File: src/rtl/core_pkg.sv
// Shared types and constants for the 5-stage core hazard logic.
package core_pkg;

  localparam int unsigned REG_AW = 4;

  typedef enum logic [1:0] {
    RUN,
    MEM_WAIT,
    BR_SHADOW
  } hz_state_t;

  typedef logic [1:0] fwd_sel_t;

  localparam fwd_sel_t FWD_RF = 2'b00;
  localparam fwd_sel_t FWD_W  = 2'b01;
  localparam fwd_sel_t FWD_M  = 2'b10;

  localparam logic [3:0] PC_REG = 4'd15;

endpackage

File: src/rtl/fwd_unit.sv
// E-stage operand forwarding select for one source operand (purely combinational).
module fwd_unit
  import core_pkg::*;
#(
  parameter int unsigned REG_AW = core_pkg::REG_AW
) (
  input  logic [REG_AW-1:0] ra_e_i,
  input  logic [REG_AW-1:0] wa3_m_i,
  input  logic [REG_AW-1:0] wa3_w_i,
  input  logic              reg_write_m_i,
  input  logic              reg_write_w_i,
  output logic [1:0]        fwd_o
);

  // M beats W (younger result); the PC register always comes from the register file.
  always_comb begin
    fwd_o = FWD_RF;
    if (ra_e_i != REG_AW'(PC_REG)) begin
      if (reg_write_m_i && (wa3_m_i == ra_e_i)) begin
        fwd_o = FWD_M;
      end else if (reg_write_w_i && (wa3_w_i == ra_e_i)) begin
        fwd_o = FWD_W;
      end
    end
  end

endmodule

File: src/rtl/hazard_ctrl.sv
// Pipeline hazard/sequencing controller: load-use stall, branch flush with a
// one-cycle redirect shadow, and data-memory wait with timeout.
// Optional macro HAZARD_PERF_CNT_EN adds saturating stall/flush cycle counters.
module hazard_ctrl
  import core_pkg::*;
#(
  parameter int unsigned REG_AW      = core_pkg::REG_AW,
  parameter int unsigned MEM_TIMEOUT = 16
) (
  input  logic              clk,
  input  logic              rst,
  input  logic [REG_AW-1:0] ra1D,
  input  logic [REG_AW-1:0] ra2D,
  input  logic              use1D,
  input  logic              use2D,
  input  logic [REG_AW-1:0] ra1E,
  input  logic [REG_AW-1:0] ra2E,
  input  logic [REG_AW-1:0] WA3E,
  input  logic [REG_AW-1:0] WA3M,
  input  logic [REG_AW-1:0] WA3W,
  input  logic              regWriteE,
  input  logic              regWriteM,
  input  logic              regWriteW,
  input  logic              memToRegE,
  input  logic              PCSrcE,
  input  logic              memReqM,
  input  logic              memReadyM,
  output logic              stallF,
  output logic              stallD,
  output logic              stallE,
  output logic              stallM,
  output logic              flushD,
  output logic              flushE,
  output logic [1:0]        forwardAE,
  output logic [1:0]        forwardBE,
  output logic              mem_err
`ifdef HAZARD_PERF_CNT_EN
  ,
  output logic [15:0]       stall_cnt,
  output logic [15:0]       flush_cnt
`endif
);

  hz_state_t  state_q, state_d;
  logic [7:0] cnt_q, cnt_d;
  logic       err_q, err_d;
  logic       ld_haz;
  logic       mem_stall;

  fwd_unit #(.REG_AW(REG_AW)) u_fwd_a (
    .ra_e_i        (ra1E),
    .wa3_m_i       (WA3M),
    .wa3_w_i       (WA3W),
    .reg_write_m_i (regWriteM),
    .reg_write_w_i (regWriteW),
    .fwd_o         (forwardAE)
  );

  fwd_unit #(.REG_AW(REG_AW)) u_fwd_b (
    .ra_e_i        (ra2E),
    .wa3_m_i       (WA3M),
    .wa3_w_i       (WA3W),
    .reg_write_m_i (regWriteM),
    .reg_write_w_i (regWriteW),
    .fwd_o         (forwardBE)
  );

  assign ld_haz = memToRegE && regWriteE &&
                  ((use1D && (ra1D == WA3E)) || (use2D && (ra2D == WA3E)));
  assign mem_stall = memReqM && !memReadyM;
  assign mem_err   = err_q;

  // Next-state and pipeline control; priority is memory wait > branch > load-use.
  always_comb begin
    state_d = state_q;
    cnt_d   = cnt_q;
    err_d   = err_q;
    stallF  = 1'b0;
    stallD  = 1'b0;
    stallE  = 1'b0;
    stallM  = 1'b0;
    flushD  = 1'b0;
    flushE  = 1'b0;
    unique case (state_q)
      RUN: begin
        if (mem_stall) begin
          {stallF, stallD, stallE, stallM} = 4'b1111;
          state_d = MEM_WAIT;
          cnt_d   = 8'd0;
        end else if (PCSrcE) begin
          flushD  = 1'b1;
          flushE  = 1'b1;
          state_d = BR_SHADOW;
        end else if (ld_haz) begin
          stallF = 1'b1;
          stallD = 1'b1;
          flushE = 1'b1;
        end
      end
      MEM_WAIT: begin
        {stallF, stallD, stallE, stallM} = 4'b1111;
        if (memReadyM) begin
          state_d = RUN;
          cnt_d   = 8'd0;
        end else if (cnt_q == 8'(MEM_TIMEOUT - 1)) begin
          // Give up on the access; pipeline resumes and the error stays sticky.
          err_d   = 1'b1;
          state_d = RUN;
          cnt_d   = 8'd0;
        end else begin
          cnt_d = cnt_q + 8'd1;
        end
      end
      BR_SHADOW: begin
        if (mem_stall) begin
          {stallF, stallD, stallE, stallM} = 4'b1111;
          state_d = MEM_WAIT;
          cnt_d   = 8'd0;
        end else begin
          flushD  = 1'b1;
          state_d = RUN;
        end
      end
      default: state_d = RUN;
    endcase
  end

  // State, timeout counter and sticky error register.
  always_ff @(posedge clk) begin
    if (rst) begin
      state_q <= RUN;
      cnt_q   <= 8'd0;
      err_q   <= 1'b0;
    end else begin
      state_q <= state_d;
      cnt_q   <= cnt_d;
      err_q   <= err_d;
    end
  end

`ifdef HAZARD_PERF_CNT_EN
  logic [15:0] stall_cnt_q, flush_cnt_q;

  assign stall_cnt = stall_cnt_q;
  assign flush_cnt = flush_cnt_q;

  // Saturating counts of stallD and flushE cycles.
  always_ff @(posedge clk) begin
    if (rst) begin
      stall_cnt_q <= 16'd0;
      flush_cnt_q <= 16'd0;
    end else begin
      if (stallD && (stall_cnt_q != 16'hFFFF)) stall_cnt_q <= stall_cnt_q + 16'd1;
      if (flushE && (flush_cnt_q != 16'hFFFF)) flush_cnt_q <= flush_cnt_q + 16'd1;
    end
  end
`else
  // Performance counters not built.
`endif

endmodule

File: config.mk
export PLATFORM = asap7
export DESIGN_NAME = hazard_ctrl
export DESIGN_NICKNAME = d
export VERILOG_FILES = /design/src/rtl/core_pkg.sv /design/src/rtl/fwd_unit.sv /design/src/rtl/hazard_ctrl.sv
export SDC_FILE = /design/constraint.sdc
export NUM_CORES = 1
export LEC_CHECK = 0
export BUFFER_PORTS_ARGS = -buffer_cell BUFx2_ASAP7_75t_R
export CORE_AREA = 1.5 1.5 8.1 8.3
export CORNER = WC
export DETAILED_ROUTE_END_ITERATION = 8
export DIE_AREA = 0 0 9.6 9.8
export GPL_TIMING_DRIVEN = 0
export PLACE_DENSITY = 0.67
export SLEW_MARGIN = 20
export SYNTH_ARGS = -nofsm -noshare
export SYNTH_HDL_FRONTEND = slang
export SYNTH_SLANG_ARGS = --single-unit
File: constraint.sdc
# times in ps, capacitances in fF
create_clock -name clk -period 595 [get_ports clk]
set_input_delay 59.5 -clock clk [delete_from_list [all_inputs] [get_ports clk]]
set_output_delay 59.5 -clock clk [all_outputs]
set_load 2 [all_outputs]
File: asap7_excerpts/config.mk
# From asap7/config.mk (excerpt)
# A value set with ?= is a default, which the design's own settings replace.
export DONT_USE_CELLS          = *x1p*_ASAP7* *xp*_ASAP7*
export DONT_USE_CELLS          += SDF* ICG*
export MIN_ROUTING_LAYER       ?= M2
export MIN_CLK_ROUTING_LAYER   ?= M4
export MAX_ROUTING_LAYER       ?= M7
File: asap7_excerpts/tech.lef
# From asap7/lef/asap7_tech_1x_201209.lef (excerpt)
LAYER M1
  TYPE ROUTING ;
  DIRECTION VERTICAL ;
  PITCH 0.036 ;
  WIDTH 0.018 ;
END M1
LAYER M2
  TYPE ROUTING ;
  DIRECTION HORIZONTAL ;
  WIDTH 0.018 ;
  PITCH 0.045 0.036 ;
END M2
LAYER M3
  TYPE ROUTING ;
  DIRECTION VERTICAL ;
  PITCH 0.036 ;
  WIDTH 0.018 ;
END M3
LAYER M4
  TYPE ROUTING ;
  DIRECTION HORIZONTAL ;
  PITCH 0.048 ;
  WIDTH 0.024 ;
END M4
LAYER M5
  TYPE ROUTING ;
  DIRECTION VERTICAL ;
  PITCH 0.048 ;
  WIDTH 0.024 ;
END M5
LAYER M6
  TYPE ROUTING ;
  DIRECTION HORIZONTAL ;
  PITCH 0.064 ;
  WIDTH 0.032 ;
END M6
LAYER M7
  TYPE ROUTING ;
  DIRECTION VERTICAL ;
  PITCH 0.064 ;
  WIDTH 0.032 ;
  TYPE ROUTING ;
  DIRECTION VERTICAL ;
END M7
# From asap7/lef/asap7sc7p5t_28_R_1x_220121a.lef (excerpt)
SITE asap7sc7p5t
  CLASS CORE ;
  SIZE 0.054 BY 0.270 ;
END asap7sc7p5t
File: asap7_excerpts/setRC.tcl
# From asap7/setRC.tcl (excerpt)
# kohm/um and fF/um, for estimates until the routed wires are extracted.
set_layer_rc -layer M2 -resistance 4.62311E-02 -capacitance 1.84542E-01
set_layer_rc -layer M3 -resistance 3.63251E-02 -capacitance 1.53955E-01
set_layer_rc -layer M4 -resistance 2.03083E-02 -capacitance 1.89434E-01
set_layer_rc -layer M5 -resistance 1.93005E-02 -capacitance 1.71593E-01
set_layer_rc -layer M6 -resistance 1.18619E-02 -capacitance 1.76146E-01
set_layer_rc -layer M7 -resistance 1.25311E-02 -capacitance 1.47030E-01
set_wire_rc -signal -resistance 3.23151E-02 -capacitance 1.73323E-01
set_wire_rc -clock -resistance 5.13971E-02 -capacitance 1.44549E-01
File: asap7_excerpts/cells.lib
/* An excerpt, not the whole library; the values are those that the flow read. Cells: for some kinds
   of gate, the type with the most total area after synthesis of run 1. Some cells of the worst
   setup path after layout of run 1 are included. Delay tables are given for some arcs of that path,
   cut to the rows and columns near its slews and loads. Where several tables fit an arc's edges,
   the slowest sets its delay; tables that set no delay on this path are left out. The other tables
   are samples, cut to their first index points. Units and nominal conditions, the same in each
   file, are given once. Other cells, attributes and tables are omitted. */
/* asap7/lib/NLDM/asap7sc7p5t_AO_RVT_SS_nldm_211120.lib.gz */
library (asap7sc7p5t_AO_RVT_SS_nldm_211120) {
  delay_model : table_lookup;
  capacitive_load_unit (1,ff);
  leakage_power_unit : "1pW";
  time_unit : "1ps";
  voltage_unit : "1V";
  nom_temperature : 100;
  nom_voltage : 0.63;
  operating_conditions (PVT_0P63V_100C) {
    process : 1;
    temperature : 100;
    voltage : 0.63;
  }
  lu_table_template (delay_template_7x7_x1) {
    variable_1 : input_net_transition;
    variable_2 : total_output_net_capacitance;
  }
  cell (AO21x1_ASAP7_75t_R) {
    area : 0.08748;
    pin (Y) {
      direction : output;
      function : "(A1 * A2) + (B)";
      timing () {
        related_pin : "B";
        timing_sense : positive_unate;
        timing_type : combinational;
        when : "(!A1 * A2)";
        cell_fall (delay_template_7x7_x1) {
          index_1 ("10, 20, 40");
          index_2 ("0.72, 1.44");
          values ( \
            "32.5565, 37.1781", \
            "34.9007, 39.5338", \
            "39.6074, 44.2429" \
          );
        }
      }
    }
    pin (A1) {
      direction : input;
      capacitance : 0.514506;
    }
    pin (A2) {
      direction : input;
      capacitance : 0.528252;
    }
    pin (B) {
      direction : input;
      capacitance : 0.529141;
    }
  }
}
/* asap7/lib/NLDM/asap7sc7p5t_INVBUF_RVT_SS_nldm_220122.lib.gz */
library (asap7sc7p5t_INVBUF_RVT_SS_nldm_211120) {
  lu_table_template (delay_template_7x7_x1) {
    variable_1 : input_net_transition;
    variable_2 : total_output_net_capacitance;
  }
  cell (BUFx2_ASAP7_75t_R) {
    area : 0.0729;
    pin (Y) {
      direction : output;
      function : "A";
      timing () {
        related_pin : "A";
        timing_sense : positive_unate;
        timing_type : combinational;
        cell_fall (delay_template_7x7_x1) {
          index_1 ("5, 10, 20, 40, 80");
          index_2 ("1.44, 2.88");
          values ( \
            "27.6902, 32.3373", \
            "29.3422, 33.9744", \
            "32.9584, 37.607", \
            "39.9892, 44.6455", \
            "51.0861, 56.051" \
          );
        }
      }
    }
    pin (A) {
      direction : input;
      capacitance : 0.5065;
    }
  }
  cell (INVx6_ASAP7_75t_R) {
    area : 0.11664;
    pin (Y) {
      direction : output;
      function : "!A";
      timing () {
        related_pin : "A";
        timing_sense : negative_unate;
        timing_type : combinational;
        cell_fall (delay_template_7x7_x1) {
          index_1 ("40, 80");
          index_2 ("5.76, 11.52");
          values ( \
            "19.4705, 26.2577", \
            "26.1943, 35.9227" \
          );
        }
      }
    }
    pin (A) {
      direction : input;
      capacitance : 3.23191;
    }
  }
}
/* asap7/lib/NLDM/asap7sc7p5t_OA_RVT_SS_nldm_211120.lib.gz */
library (asap7sc7p5t_OA_RVT_SS_nldm_211120) {
  cell (OA211x2_ASAP7_75t_R) {
    area : 0.11664;
    leakage_power () {
      value : 2244.72;
    }
    pin (Y) {
      direction : output;
      function : "(A1 * B * C) + (A2 * B * C)";
    }
    pin (A1) {
      direction : input;
      capacitance : 0.452518;
    }
    pin (A2) {
      direction : input;
      capacitance : 0.481403;
    }
    pin (B) {
      direction : input;
      capacitance : 0.364942;
    }
    pin (C) {
      direction : input;
      capacitance : 0.375156;
    }
  }
}
/* asap7/lib/NLDM/asap7sc7p5t_SEQ_RVT_SS_nldm_220123.lib */
library (asap7sc7p5t_SEQ_RVT_SS_nldm_220123) {
  lu_table_template (delay_template_7x7) {
    variable_1 : input_net_transition;
    variable_2 : total_output_net_capacitance;
  }
  power_lut_template (passive_power_template_7x1) {
    variable_1 : input_transition_time;
  }
  cell (DFFHQNx1_ASAP7_75t_R) {
    area : 0.2916;
    leakage_power () {
      value : 3148.24;
    }
    pin (QN) {
      direction : output;
      function : "IQN";
      timing () {
        related_pin : "CLK";
        timing_sense : non_unate;
        timing_type : rising_edge;
        cell_rise (delay_template_7x7) {
          index_1 ("20, 40");
          index_2 ("2.88, 5.76");
          values ( \
            "94.5251, 115.641", \
            "101.323, 122.435" \
          );
        }
      }
    }
    pin (CLK) {
      direction : input;
      capacitance : 0.446638;
      internal_power () {
        when : "(!D * !QN)";
        fall_power (passive_power_template_7x1) {
          index_1 ("5, 10");
          values ( \
            "0.451302, 0.449199" \
          );
        }
      }
    }
    pin (D) {
      direction : input;
      capacitance : 0.524726;
    }
    ff (IQN,IQNN) {
      clocked_on : "CLK";
      next_state : "!D";
    }
  }
}
/* asap7/lib/NLDM/asap7sc7p5t_SIMPLE_RVT_SS_nldm_211120.lib.gz */
library (asap7sc7p5t_SIMPLE_RVT_SS_nldm_211120) {
  lu_table_template (delay_template_7x7_x1) {
    variable_1 : input_net_transition;
    variable_2 : total_output_net_capacitance;
  }
  power_lut_template (power_template_7x7_x1) {
    variable_1 : input_transition_time;
    variable_2 : total_output_net_capacitance;
  }
  cell (AND3x1_ASAP7_75t_R) {
    area : 0.08748;
    leakage_power () {
      value : 1507.8;
    }
    pin (Y) {
      direction : output;
      function : "(A * B * C)";
    }
    pin (A) {
      direction : input;
      capacitance : 0.548668;
    }
    pin (B) {
      direction : input;
      capacitance : 0.511133;
    }
    pin (C) {
      direction : input;
      capacitance : 0.510343;
    }
  }
  cell (NOR2x1_ASAP7_75t_R) {
    area : 0.08748;
    pin (Y) {
      direction : output;
      function : "(!A * !B)";
      timing () {
        related_pin : "A";
        timing_sense : negative_unate;
        timing_type : combinational;
        cell_fall (delay_template_7x7_x1) {
          index_1 ("40, 80, 160");
          index_2 ("2.88, 5.76, 11.52");
          values ( \
            "35.9602, 49.8647, 77.89", \
            "49.1963, 65.5221, 93.3472", \
            "68.5181, 90.6727, 124.382" \
          );
        }
      }
    }
    pin (A) {
      direction : input;
      capacitance : 0.940205;
    }
    pin (B) {
      direction : input;
      capacitance : 0.955654;
    }
  }
  cell (NOR2x2_ASAP7_75t_R) {
    area : 0.1458;
    pin (Y) {
      direction : output;
      function : "(!A * !B)";
      timing () {
        related_pin : "A";
        timing_sense : negative_unate;
        timing_type : combinational;
        cell_rise (delay_template_7x7_x1) {
          index_1 ("40, 80, 160");
          index_2 ("2.88, 5.76, 11.52");
          values ( \
            "27.5243, 37.4009, 55.7783", \
            "33.5723, 45.5612, 66.0357", \
            "40.4362, 55.9576, 81.1861" \
          );
        }
      }
    }
    pin (A) {
      direction : input;
      capacitance : 1.81013;
    }
    pin (B) {
      direction : input;
      capacitance : 1.92722;
    }
  }
  cell (XNOR2x2_ASAP7_75t_R) {
    area : 0.16038;
    leakage_power () {
      value : 3279.96;
    }
    pin (Y) {
      direction : output;
      function : "(A * B) + (!A * !B)";
      internal_power () {
        related_pin : "B";
        when : "!A";
        rise_power (power_template_7x7_x1) {
          index_1 ("5, 10");
          index_2 ("1.44, 2.88");
          values ( \
            "0.379542, 0.384957", \
            "0.376069, 0.38137" \
          );
        }
      }
    }
    pin (A) {
      direction : input;
      capacitance : 0.902191;
    }
    pin (B) {
      direction : input;
      capacitance : 0.858791;
    }
  }
}
; Word level (Yosys, flattened, before mapping)
; Cells that the tools add are included.
[totals]
regBits = 11
[op_classes]
mux = 29
eq_ne = 14
add_sub_neg = 1
reduce_logical = 17
n_bitwise = 1
[op_table]
columns = cell, count
row1 = 4-bit == test, 6
row2 = 8-bit 2-to-1 mux, 3
row3 = 2-bit 2-to-1 mux, 8
row4 = 8-bit case mux with 2 select lines, 1
row5 = 1-bit 2-to-1 mux, 13
row6 = 1-bit logical AND, 9
row7 = "8-bit by 1-bit adder with 8-bit output, second input constant", 1
row8 = "8-bit by 4-bit == test with 1-bit output, second input constant", 1
row9 = "4-bit != test, second input constant", 2
row10 = "3-bit != test, second input constant", 2
row11 = 2-bit case mux with 3 select lines, 1
row12 = 1-bit case mux with 2 select lines, 2
row13 = 2-bit AND reduction, 2
row14 = 1-bit case mux with 3 select lines, 1
row15 = 3-bit AND reduction, 1
row16 = "2-bit by 1-bit == test with 1-bit output, second input constant", 1
row17 = "2-bit == test, second input constant", 1
row18 = 2-bit zero test, 1
row19 = "2-bit by 1-bit != test with 1-bit output, second input constant", 1
row20 = 2-bit nonzero test, 1
row21 = 2-bit OR reduction, 1
row22 = 1-bit zero test, 1
row23 = 1-bit logical OR, 1
row24 = 1-bit NOT, 1

; Longest topological paths before layout
; Gate-level depths: netlist of run 1.
[depth]
word_depth = 8
mapped_depth = 7

; Modules after synthesis
; A second synthesis of run 1 with hierarchy kept.
[unflattened]
hier_cells = 113
hier_area_um2 = 14.186
[by_module_without_submodules]
columns = module, seq_area_each_um2, cells_per_inst, instances, area_per_inst_um2
row1 = hazard_ctrl, 3.208, 77, 1, 10.191
row2 = fwd_unit, 0.000, 18, 2, 1.997

; Worst setup path before layout of run 1
; OpenSTA, ideal clock, no wires.
[synth_timing]
path_kind = reg2out
start = reg state_q[0]
end = out stallF
stages_incl_launch_ff = 6
slack_ps = 245.4
arrival_ps = 290.1
cell_sequence = DFFHQNx1 > AND3x4 > NOR2x2 > INVx6 > AO21x1 > BUFx2
[synth_between]
elab_chain_len = 2
word_cells_on_any_way = 4
cone_classes = eq/ne: 2 / mux: 1 / reduce/logical: 1
[synth_lines]
columns = item, line
row1 = from (decl), hazard_ctrl.sv:44  ; hz_state_t state_q, state_d;
row2 = from (signal assigned), hazard_ctrl.sv:135  ; state_q <= state_d;
row3 = 2-bit == test (tied with other cells), n/a
row4 = 1-bit case mux with 3 select lines *, n/a
row5 = to (decl), hazard_ctrl.sv:28  ; output logic stallF,
; Mark *: on every way between the ends. The rest lies on a longest branch, timed or not.

; Worst setup path in the final report of run 1
[layout_timing]
start = reg state_q[0]
end = out stallF
[layout_between]
elab_chain_len = 2
word_cells_on_any_way = 4
cone_classes = eq/ne: 2 / mux: 1 / reduce/logical: 1
[layout_lines]
columns = item, line
row1 = 2-bit == test (tied with other cells), hazard_ctrl.sv:84  ; unique case (state_q)
row2 = 1-bit case mux with 3 select lines *, hazard_ctrl.sv:84
; Marks and branches as above.

; The excerpt's cells in the synthesized netlist of run 1
[synth_cell_usage]
columns = cell_type, count, area_um2
row1 = DFFHQNx1, 11, 3.208
row2 = XNOR2x2, 14, 2.245
row3 = AND3x1, 10, 0.875
row4 = OA211x2, 6, 0.700
row5 = NOR2x1, 6, 0.525
row6 = BUFx2, 5, 0.364
row7 = AO21x1, 4, 0.350
row8 = NOR2x2, 1, 0.146
row9 = INVx6, 1, 0.117
row10 = other types (24), 61, 6.138
row11 = all cells, 119, 14.667

; Worst setup path after layout of run 1, arc by arc
; Loads are pin plus wire capacitance. Wire resistance can move a delay away from a plain table lookup.
[layout_launch]
path_kind = reg2out
launch_clock_arrival_ps = 58.2
[layout_arcs]
columns = cell_type, arc, edge_in_out, input_wire_delay_ps, in_slew_ps, output_load_fF, arc_delay_ps
row1 = DFFHQNx1, CLK->QN, rise->rise, 0.0, 31.1, 3.95, 105.9
row2 = NOR2x1, A->Y, rise->fall, 0.5, 75.1, 3.67, 51.8
row3 = NOR2x2, A->Y, fall->rise, 0.3, 56.9, 7.27, 45.6
row4 = INVx6, A->Y, rise->fall, 0.5, 64.6, 6.70, 24.6
row5 = AO21x1, B->Y, fall->fall, 1.1, 28.0, 1.24, 40.1
row6 = BUFx2, A->Y, fall->fall, 0.1, 20.4, 0.56, 30.2
row7 = BUFx2, A->Y, fall->fall, 0.0, 10.6, 2.40, 32.5
[layout_path_end]
arrival_ps = 391.7
required_time_ps = 535.5
slack_ps = 143.8

==> impl_metrics.py, run 1 <==
metrics = {
    "clock_network": {
        "cts_root_buf": "BUFx2",
        "cts_resized": 0,
        "cts_buffer_depth": 2,
        "cts_tree": "done",
        "cts_sinks": 11,
        "ctsHtreeMaxLevel": 1,
        "cts_made_buffers": 3,
        "postCtsSetupRepairBufs": 0,
        "worstSkewPairLatency_ps": 59,
        "cts_hold_buffers": 0,
        "cts.clk_slew.worst_paths_ps": 31,
    },
    "floorplan": {
        "core_sq_um": 42.69,
        "io_pins": 50,
        "initial_core_util_pct": 34.36,
        "die_w_microns": 9.600,
        "num_rows": 24,
        "die_h_microns": 9.800,
        "die-area_sq_um": 94.08,
    },
    "finish": {
        "final_area_sq_um": 19.93,
        "n_fill_cell": 221,
        "area_growth_pct": 35.89,
        "n_antenna_cell": 0,
        "nets": 212,
        "drive_above_1_share_pct": 59.30,
    },
    "power": {
        "power_frac_clock_pct": 23.1,
        "power_leakage_nw": 242.9,
        "pwr-share-seq_pct": 38.9,
        "vdd_drop_max_mv": 0.4809,
        "p_per_area_nw_per_um2": 2362,
        "p_comb_share_pct": 38.0,
        "finalPower_mw": 0.04708,
        "power_switching_mw": 0.01350,
        "switching_share_pct": 28.67,
        "p_int_mw": 0.03334,
    },
    "sta": {
        "worst_pin_slew_ps": 77.11,
        "finalSetupViolCount": 0,
        "post-route-period-util_pct": 75.83,
        "timing.fmax_ghz": 2.216,
        "maxSlewHeadroom_pct": 75.90,
        "finalSetupTns_ps": 0,
        "hold_viol": 0,
        "timing.final.max_slew_violations": 0,
        "rsz0062_at_grt": "false",
        "fin_skew_ps": 3.837,
        "finalCriticalPeriod_ps": 451.2,
    },
    "placed_design": {
        "globalplace.congestion": 0.5377,
        "dpl_cell_area_sq_um": 19.64,
        "dp_hpwl_microns": 297.4,
        "io_buffers": 49,
    },
    "drt": {
        "drt_iter0_drc": 7,
        "avgRoutedWirePerCell_microns": 1.473,
        "wl_microns": 324,
        "ant_nets": 0,
        "drc": 0,
        "dr.pass1.iters": 2,
        "viasPerCell": 5.491,
        "vias": 1208,
    },
    "logic_synthesis": {
        "netlist_area_sq_um": 14.67,
        "synth_cell_type_count": 33,
        "syn_nets": 158,
        "synth_seq_area_share_pct": 21.87,
        "synth_area_per_cell_sq_um": 0.1233,
        "syn_inst": 119,
        "synth_seq_cells": 11,
        "yosys_warnings": 1,
    },
    "worst_setup_path": {
        "required_ps": 536,
        "path_class": "register to primary output",
        "crit_path_max_fanout": 8,
        "regToRegSetupSlack_ps": 223,
        "rr_worst_depth": 6,
        "start_kind": "register",
        "regToRegEndpoint": "cnt_q[1]",
        "r2r-start": "cnt_q[0]",
        "cp-end-kind": "primary output",
        "critPathArrivalTime_ps": 392,
    },
    "grt": {
        "grt_max_degree": 9,
        "m4_usage_pct": 2.889,
        "grtUsagem3_pct": 8.493,
        "grt_pass1_wl_microns": 540,
        "grt_pass1_vias": 1282,
        "grt.busiest_layer": "M3",
        "gr-total-overflow": 0,
        "grt_use_total_pct": 4.403,
        "use_m2_pct": 7.862,
    },
    "hold_path": {
        "hold_class": "input pin to register",
        "hold_depth": 2,
        "worstHoldEndpoint": "mem_err",
        "min_from": "rst",
    },
    "outcome": {
        "outcome": "completed",
    },
    "job": {
        "cap_viol_max_count": 0,
    },
}
==> through the flow <==
step	cells	util (%)	setup WS (ps)	hold WS (ps)
after floorplan	119	-	245.4	54.37
after global placement	216	46.00	183.1	89.80
after detailed placement	216	46.00	182.2	91.05
after CTS	220	46.69	142.3	22.73
after global routing	220	46.69	126.8	20.48
final	220	46.69	143.8	23.98
==> worst max-delay path: stages (launching register included) <==
cell      delay (ps)
DFFHQNx1         106
NOR2x1            52
NOR2x2            46
INVx6             25
AO21x1            40
BUFx2             30
BUFx2             32
==> power groups by stage <==
stage / Sequential, mW / Combinational [mW] / Clock (mW)
after floorplan: 0.0189 / 0.0111 / 0
after global placement: 0.0189 / 0.0178 / 0
after detailed placement: 0.0189 / 0.0180 / 0
after CTS: 0.0183 / 0.0180 / 0.0111
after global routing: 0.0183 / 0.0187 / 0.0121
final: 0.0183 / 0.0179 / 0.0109
==> final cells by class <==
type	count	area (sq um)	area share, %
well taps	48	1.400	7.023
flip-flops and latches	11	3.208	16.09
inverters	18	0.8894	4.462
repair buffers	49	3.572	17.92
multi-input cells	84	10.06	50.48
clock buffers	4	0.2916	1.463
plain buffers	6	0.5103	2.560
==> cells in the final DEF (no fill, tap or decap), types with 4 or more instances in the layout <==
cell / instances
AND3x1: 10
NOR2x1: 6
OA21x2: 5
OA211x2: 6
XOR2x2: 5
DFFHQNx1: 11
BUFx2: 58
AO21x1: 4
OR3x1: 4
INVx1: 15
XNOR2x2: 14
==> metal layers <==
layer  up-vias  share of wire, %  routed length [microns]
M3          72                47                      152
M7           -                 0                        0
M5           0               7.1                       23
M1         514                 -                        -
M6           0                 0                        0
M4          27                13                       41
M2         595                33                      106
==> kinds of logic (layout without fill, tap and decap cells) <==
family | after synthesis | count (layout) | synth area share, %
and+or+nand+nor | 39 | 39 | 26.64
AOI/OAI and AO/OA | 26 | 26 | 21.17
buffers and inverters | 24 | 77 | 9.543
xor gates and xnor gates | 19 | 19 | 20.78
DFF | 11 | 11 | 21.87
==> how the worst max path moves through the flow <==
| stage | startpoint | to | depth (start not counted) |
|---|---|---|---|
| after floorplan | state_q[0] | stallF | 5 |
| final | state_q[0] | stallF | 6 |
| after detailed placement | ra2E[3] | forwardBE[0] | 7 |
| after CTS | state_q[0] | stallF | 6 |
| after global routing | state_q[0] | stallF | 6 |
| after global placement | ra2E[3] | forwardBE[0] | 7 |
==> flip-flops by register name, summed over array words and instances (netlist names) <==
name / cells
state_q: 2
mem_err: 1
cnt_q: 8
==> cells in the mapped netlist, drive strengths merged <==
cell type / instances / share of area, %
AND3: 11 / 7.4
NOR3: 1 / 1.1
OAI21: 3 / 2.4
AO222: 1 / 1.2
OA21: 5 / 3.5
OR3: 4 / 2.4
BUF: 6 / 3.5
AOI21: 3 / 2.4
OR2: 2 / 1.8
OR4: 2 / 1.4
OAI22: 1 / 0.99
OA222: 1 / 1.2
NAND2: 3 / 1.8
XNOR2: 14 / 15
INV: 18 / 6.1
NOR2: 7 / 4.6
OR5: 1 / 0.80
XOR2: 5 / 5.5
AOI22: 1 / 0.99
AND2: 3 / 1.8
AND5: 1 / 0.80
DFFHQN: 11 / 22
AND4: 4 / 2.9
OA211: 6 / 4.8
AOI221: 1 / 1.4
AO21: 4 / 2.4
Note: power is estimated with default switching activity, not from simulation.
==> run 2, diff against run 1 <==
PLACE_DENSITY = 0.69   (was 0.67)
clock period = 384 ps   (was 595 ps; I/O delays follow)
==> run 2 against run 1 <==
Register-to-register slack worse by 220 ps. Via count is 4.9% higher. Sequential power is 54% higher. Combinational power is 77% higher. Flip-flop and latch count stayed put. Final area is 6.1% higher. Clock skew is 1.3 ps higher. First-iteration DRC count is 43% lower. Power is 64% higher. Critical endpoint is now cnt_q[1].
==> impl_metrics.py, run 2 (synthesized netlist as in run 1, its figures left out) <==
metrics = {
    "power": {
        "power_frac_clock_pct": 22.4,
        "finalPower_mw": 0.07706,
        "power_leakage_nw": 269.3,
        "p_comb_share_pct": 41.0,
        "p_per_area_nw_per_um2": 3645,
        "vdd_drop_max_mv": 0.6719,
        "power_switching_mw": 0.02237,
        "switching_share_pct": 29.03,
        "p_int_mw": 0.05442,
        "pwr-share-seq_pct": 36.6,
    },
    "worst_setup_path": {
        "rr_worst_depth": 7,
        "path_buf_inv": 3,
        "regToRegSetupSlack_ps": 8,
        "critPathArrivalTime_ps": 419,
        "critical_path.top_delay_family": "compound AO/OA/AOI/OAI gates",
        "r2r-start": "state_q[0]",
        "cp_slowest_cell": "DFFHQNx1",
        "crit_path_max_fanout": 5,
        "crit_top_cell": "BUFx3",
        "path_class": "register to register",
        "regToRegEndpoint": "cnt_q[1]",
        "required_ps": 427,
        "slowest_delay_ps": 90,
        "cp_cell_sequence": "BUFx3, BUFx3, OR3x1, AO21x1, AOI21x1, OA211x2, BUFx6f",
        "start_kind": "register",
        "cp-end-kind": "register",
    },
    "placed_design": {
        "dp_slack_ps": 9.818,
        "dpl.cell_count": 216,
        "globalplace.congestion": 0.5434,
        "io_buffers": 49,
        "dp_hpwl_microns": 303.3,
    },
    "clock_network": {
        "cts_made_buffers": 3,
        "cts_buffer_depth": 2,
        "cts_sinks": 11,
        "ctsHtreeMaxLevel": 1,
        "cts_tree": "done",
        "cts.clk_slew.worst_paths_ps": 34,
        "worstSkewPairLatency_ps": 61,
        "cts_root_buf": "BUFx2",
    },
    "finish": {
        "n_antenna_cell": 0,
        "largest_reg_flops": 8,
        "n_fill_cell": 240,
        "utilization_pct": 49.52,
        "layout.cells.non_filler": 232,
        "final_common_cell": "BUFx2",
        "drive_above_1_share_pct": 62.50,
        "nets": 224,
        "area_growth_pct": 44.14,
        "most-common-layout-cells": "BUFx2 (61), INVx1 (15), XNOR2x2 (14)",
        "largest-register": "cnt_q",
    },
    "floorplan": {
        "initial_core_util_pct": 34.36,
        "die_w_microns": 9.600,
        "die-area_sq_um": 94.08,
        "die_h_microns": 9.800,
        "core_sq_um": 42.69,
        "io_pins": 50,
        "num_rows": 24,
    },
    "drt": {
        "ant_nets": 0,
        "wl_microns": 365,
        "wirelength_m2_microns": 113,
        "route.m4.wl_microns": 46,
        "drc": 0,
        "viasPerCell": 5.461,
        "drt_iter0_drc": 4,
        "dr.pass1.iters": 2,
        "vias": 1267,
        "avgRoutedWirePerCell_microns": 1.573,
        "wl_m3_microns": 181,
    },
    "grt": {
        "grt_pass1_vias": 1379,
        "gr-total-overflow": 0,
        "grt_max_degree": 7,
        "grt_pass1_wl_microns": 593,
        "grt_use_total_pct": 4.798,
    },
    "sta": {
        "holdWs_ps": 4.630,
        "maxSlewHeadroom_pct": 76.20,
        "setup_ws_ps": 7.999,
        "worst_pin_slew_ps": 76.17,
        "finalSetupViolCount": 0,
        "timing.final.max_slew_violations": 0,
        "post-route-period-util_pct": 97.92,
        "finalCriticalPeriod_ps": 376.0,
        "hold_viol": 0,
        "timing.fmax_ghz": 2.660,
        "fin_skew_ps": 5.158,
    },
    "hold_path": {
        "min_from": "PCSrcE",
        "hold_depth": 2,
        "worstHoldEndpoint": "state_q[1]",
        "hold_class": "input pin to register",
    },
    "outcome": {
        "outcome": "completed",
    },
    "job": {
        "cap_viol_max_count": 0,
    },
}
[run 2: cell types whose count changed in the layout (fill, tap and decap cells not counted)]
cell,change
NOR2x2,+1
BUFx4f,+1
BUFx2,+3
NOR2x1,-1
BUFx3,+6
BUFx6f,+2
[run 2: worst register-to-register path: stages, from the launching register on]
cell	delay [ps]
DFFHQNx1	90
BUFx3	41
BUFx3	30
OR3x1	51
AO21x1	38
AOI21x1	35
OA211x2	50
BUFx6f	24
[run 2: timing repair]
item | 4_1_cts | 5_1_grt
hold buffers | 1 | 0
setup endpoints to repair | 3 | 8
pin swaps | 3 | 4
resized for setup | 4 | 6
hold endpoints to repair | 1 | 0
setup buffers | 10 | 2
[run 2: how the worst max path moves through the flow]
stage	slack (ps)	depth (start not counted)	to	startpoint
after floorplan	36	6	cnt_q[1]	cnt_q[0]
after global placement	13	7	forwardBE[0]	ra2E[3]
after detailed placement	10	7	forwardBE[0]	ra2E[3]
after CTS	3	6	stallF	state_q[0]
after global routing	-2	7	stallM	state_q[0]
final	8	7	cnt_q[1]	state_q[0]
[run 2: routing by layer]
layer | up-vias | global-route usage, % | share of wire (%)
M1 | 538 | - | -
M2 | 626 | 7.783 | 31
M3 | 76 | 9.958 | 50
M4 | 27 | 3.289 | 13
M5 | 0 | 2.376 | 6.6
M6 | 0 | 0 | 0
M7 | - | 0 | 0
[run 2: final cells by class]
cell class / count / area (sq um) / share of cell area (%)
Inverter: 18 / 0.8894 / 4.207
Clock buffer: 4 / 0.2916 / 1.379
Tap cell: 48 / 1.400 / 6.621
Sequential cell: 11 / 3.208 / 15.17
Multi-Input combinational cell: 84 / 10.12 / 47.86
Timing Repair Buffer: 62 / 4.797 / 22.69
Buffer: 5 / 0.4374 / 2.069
[run 2: power groups by stage]
stage	Combinational, mW	Clock, mW	Sequential [mW]
finish	0.0316	0.0173	0.0282
global route	0.0329	0.0188	0.0282
CTS	0.0311	0.0174	0.0282
detailed placement	0.0278	0	0.0293
global placement	0.0274	0	0.0293
floorplan	0.0171	0	0.0292
[run 2: through the flow]
stage,TNS [ps],cell area (sq um)
floorplan,0,14.67
global placement,0,19.64
detailed placement,0,19.64
CTS,0,20.94
global route,-4.685,21.14
finish,0,21.14
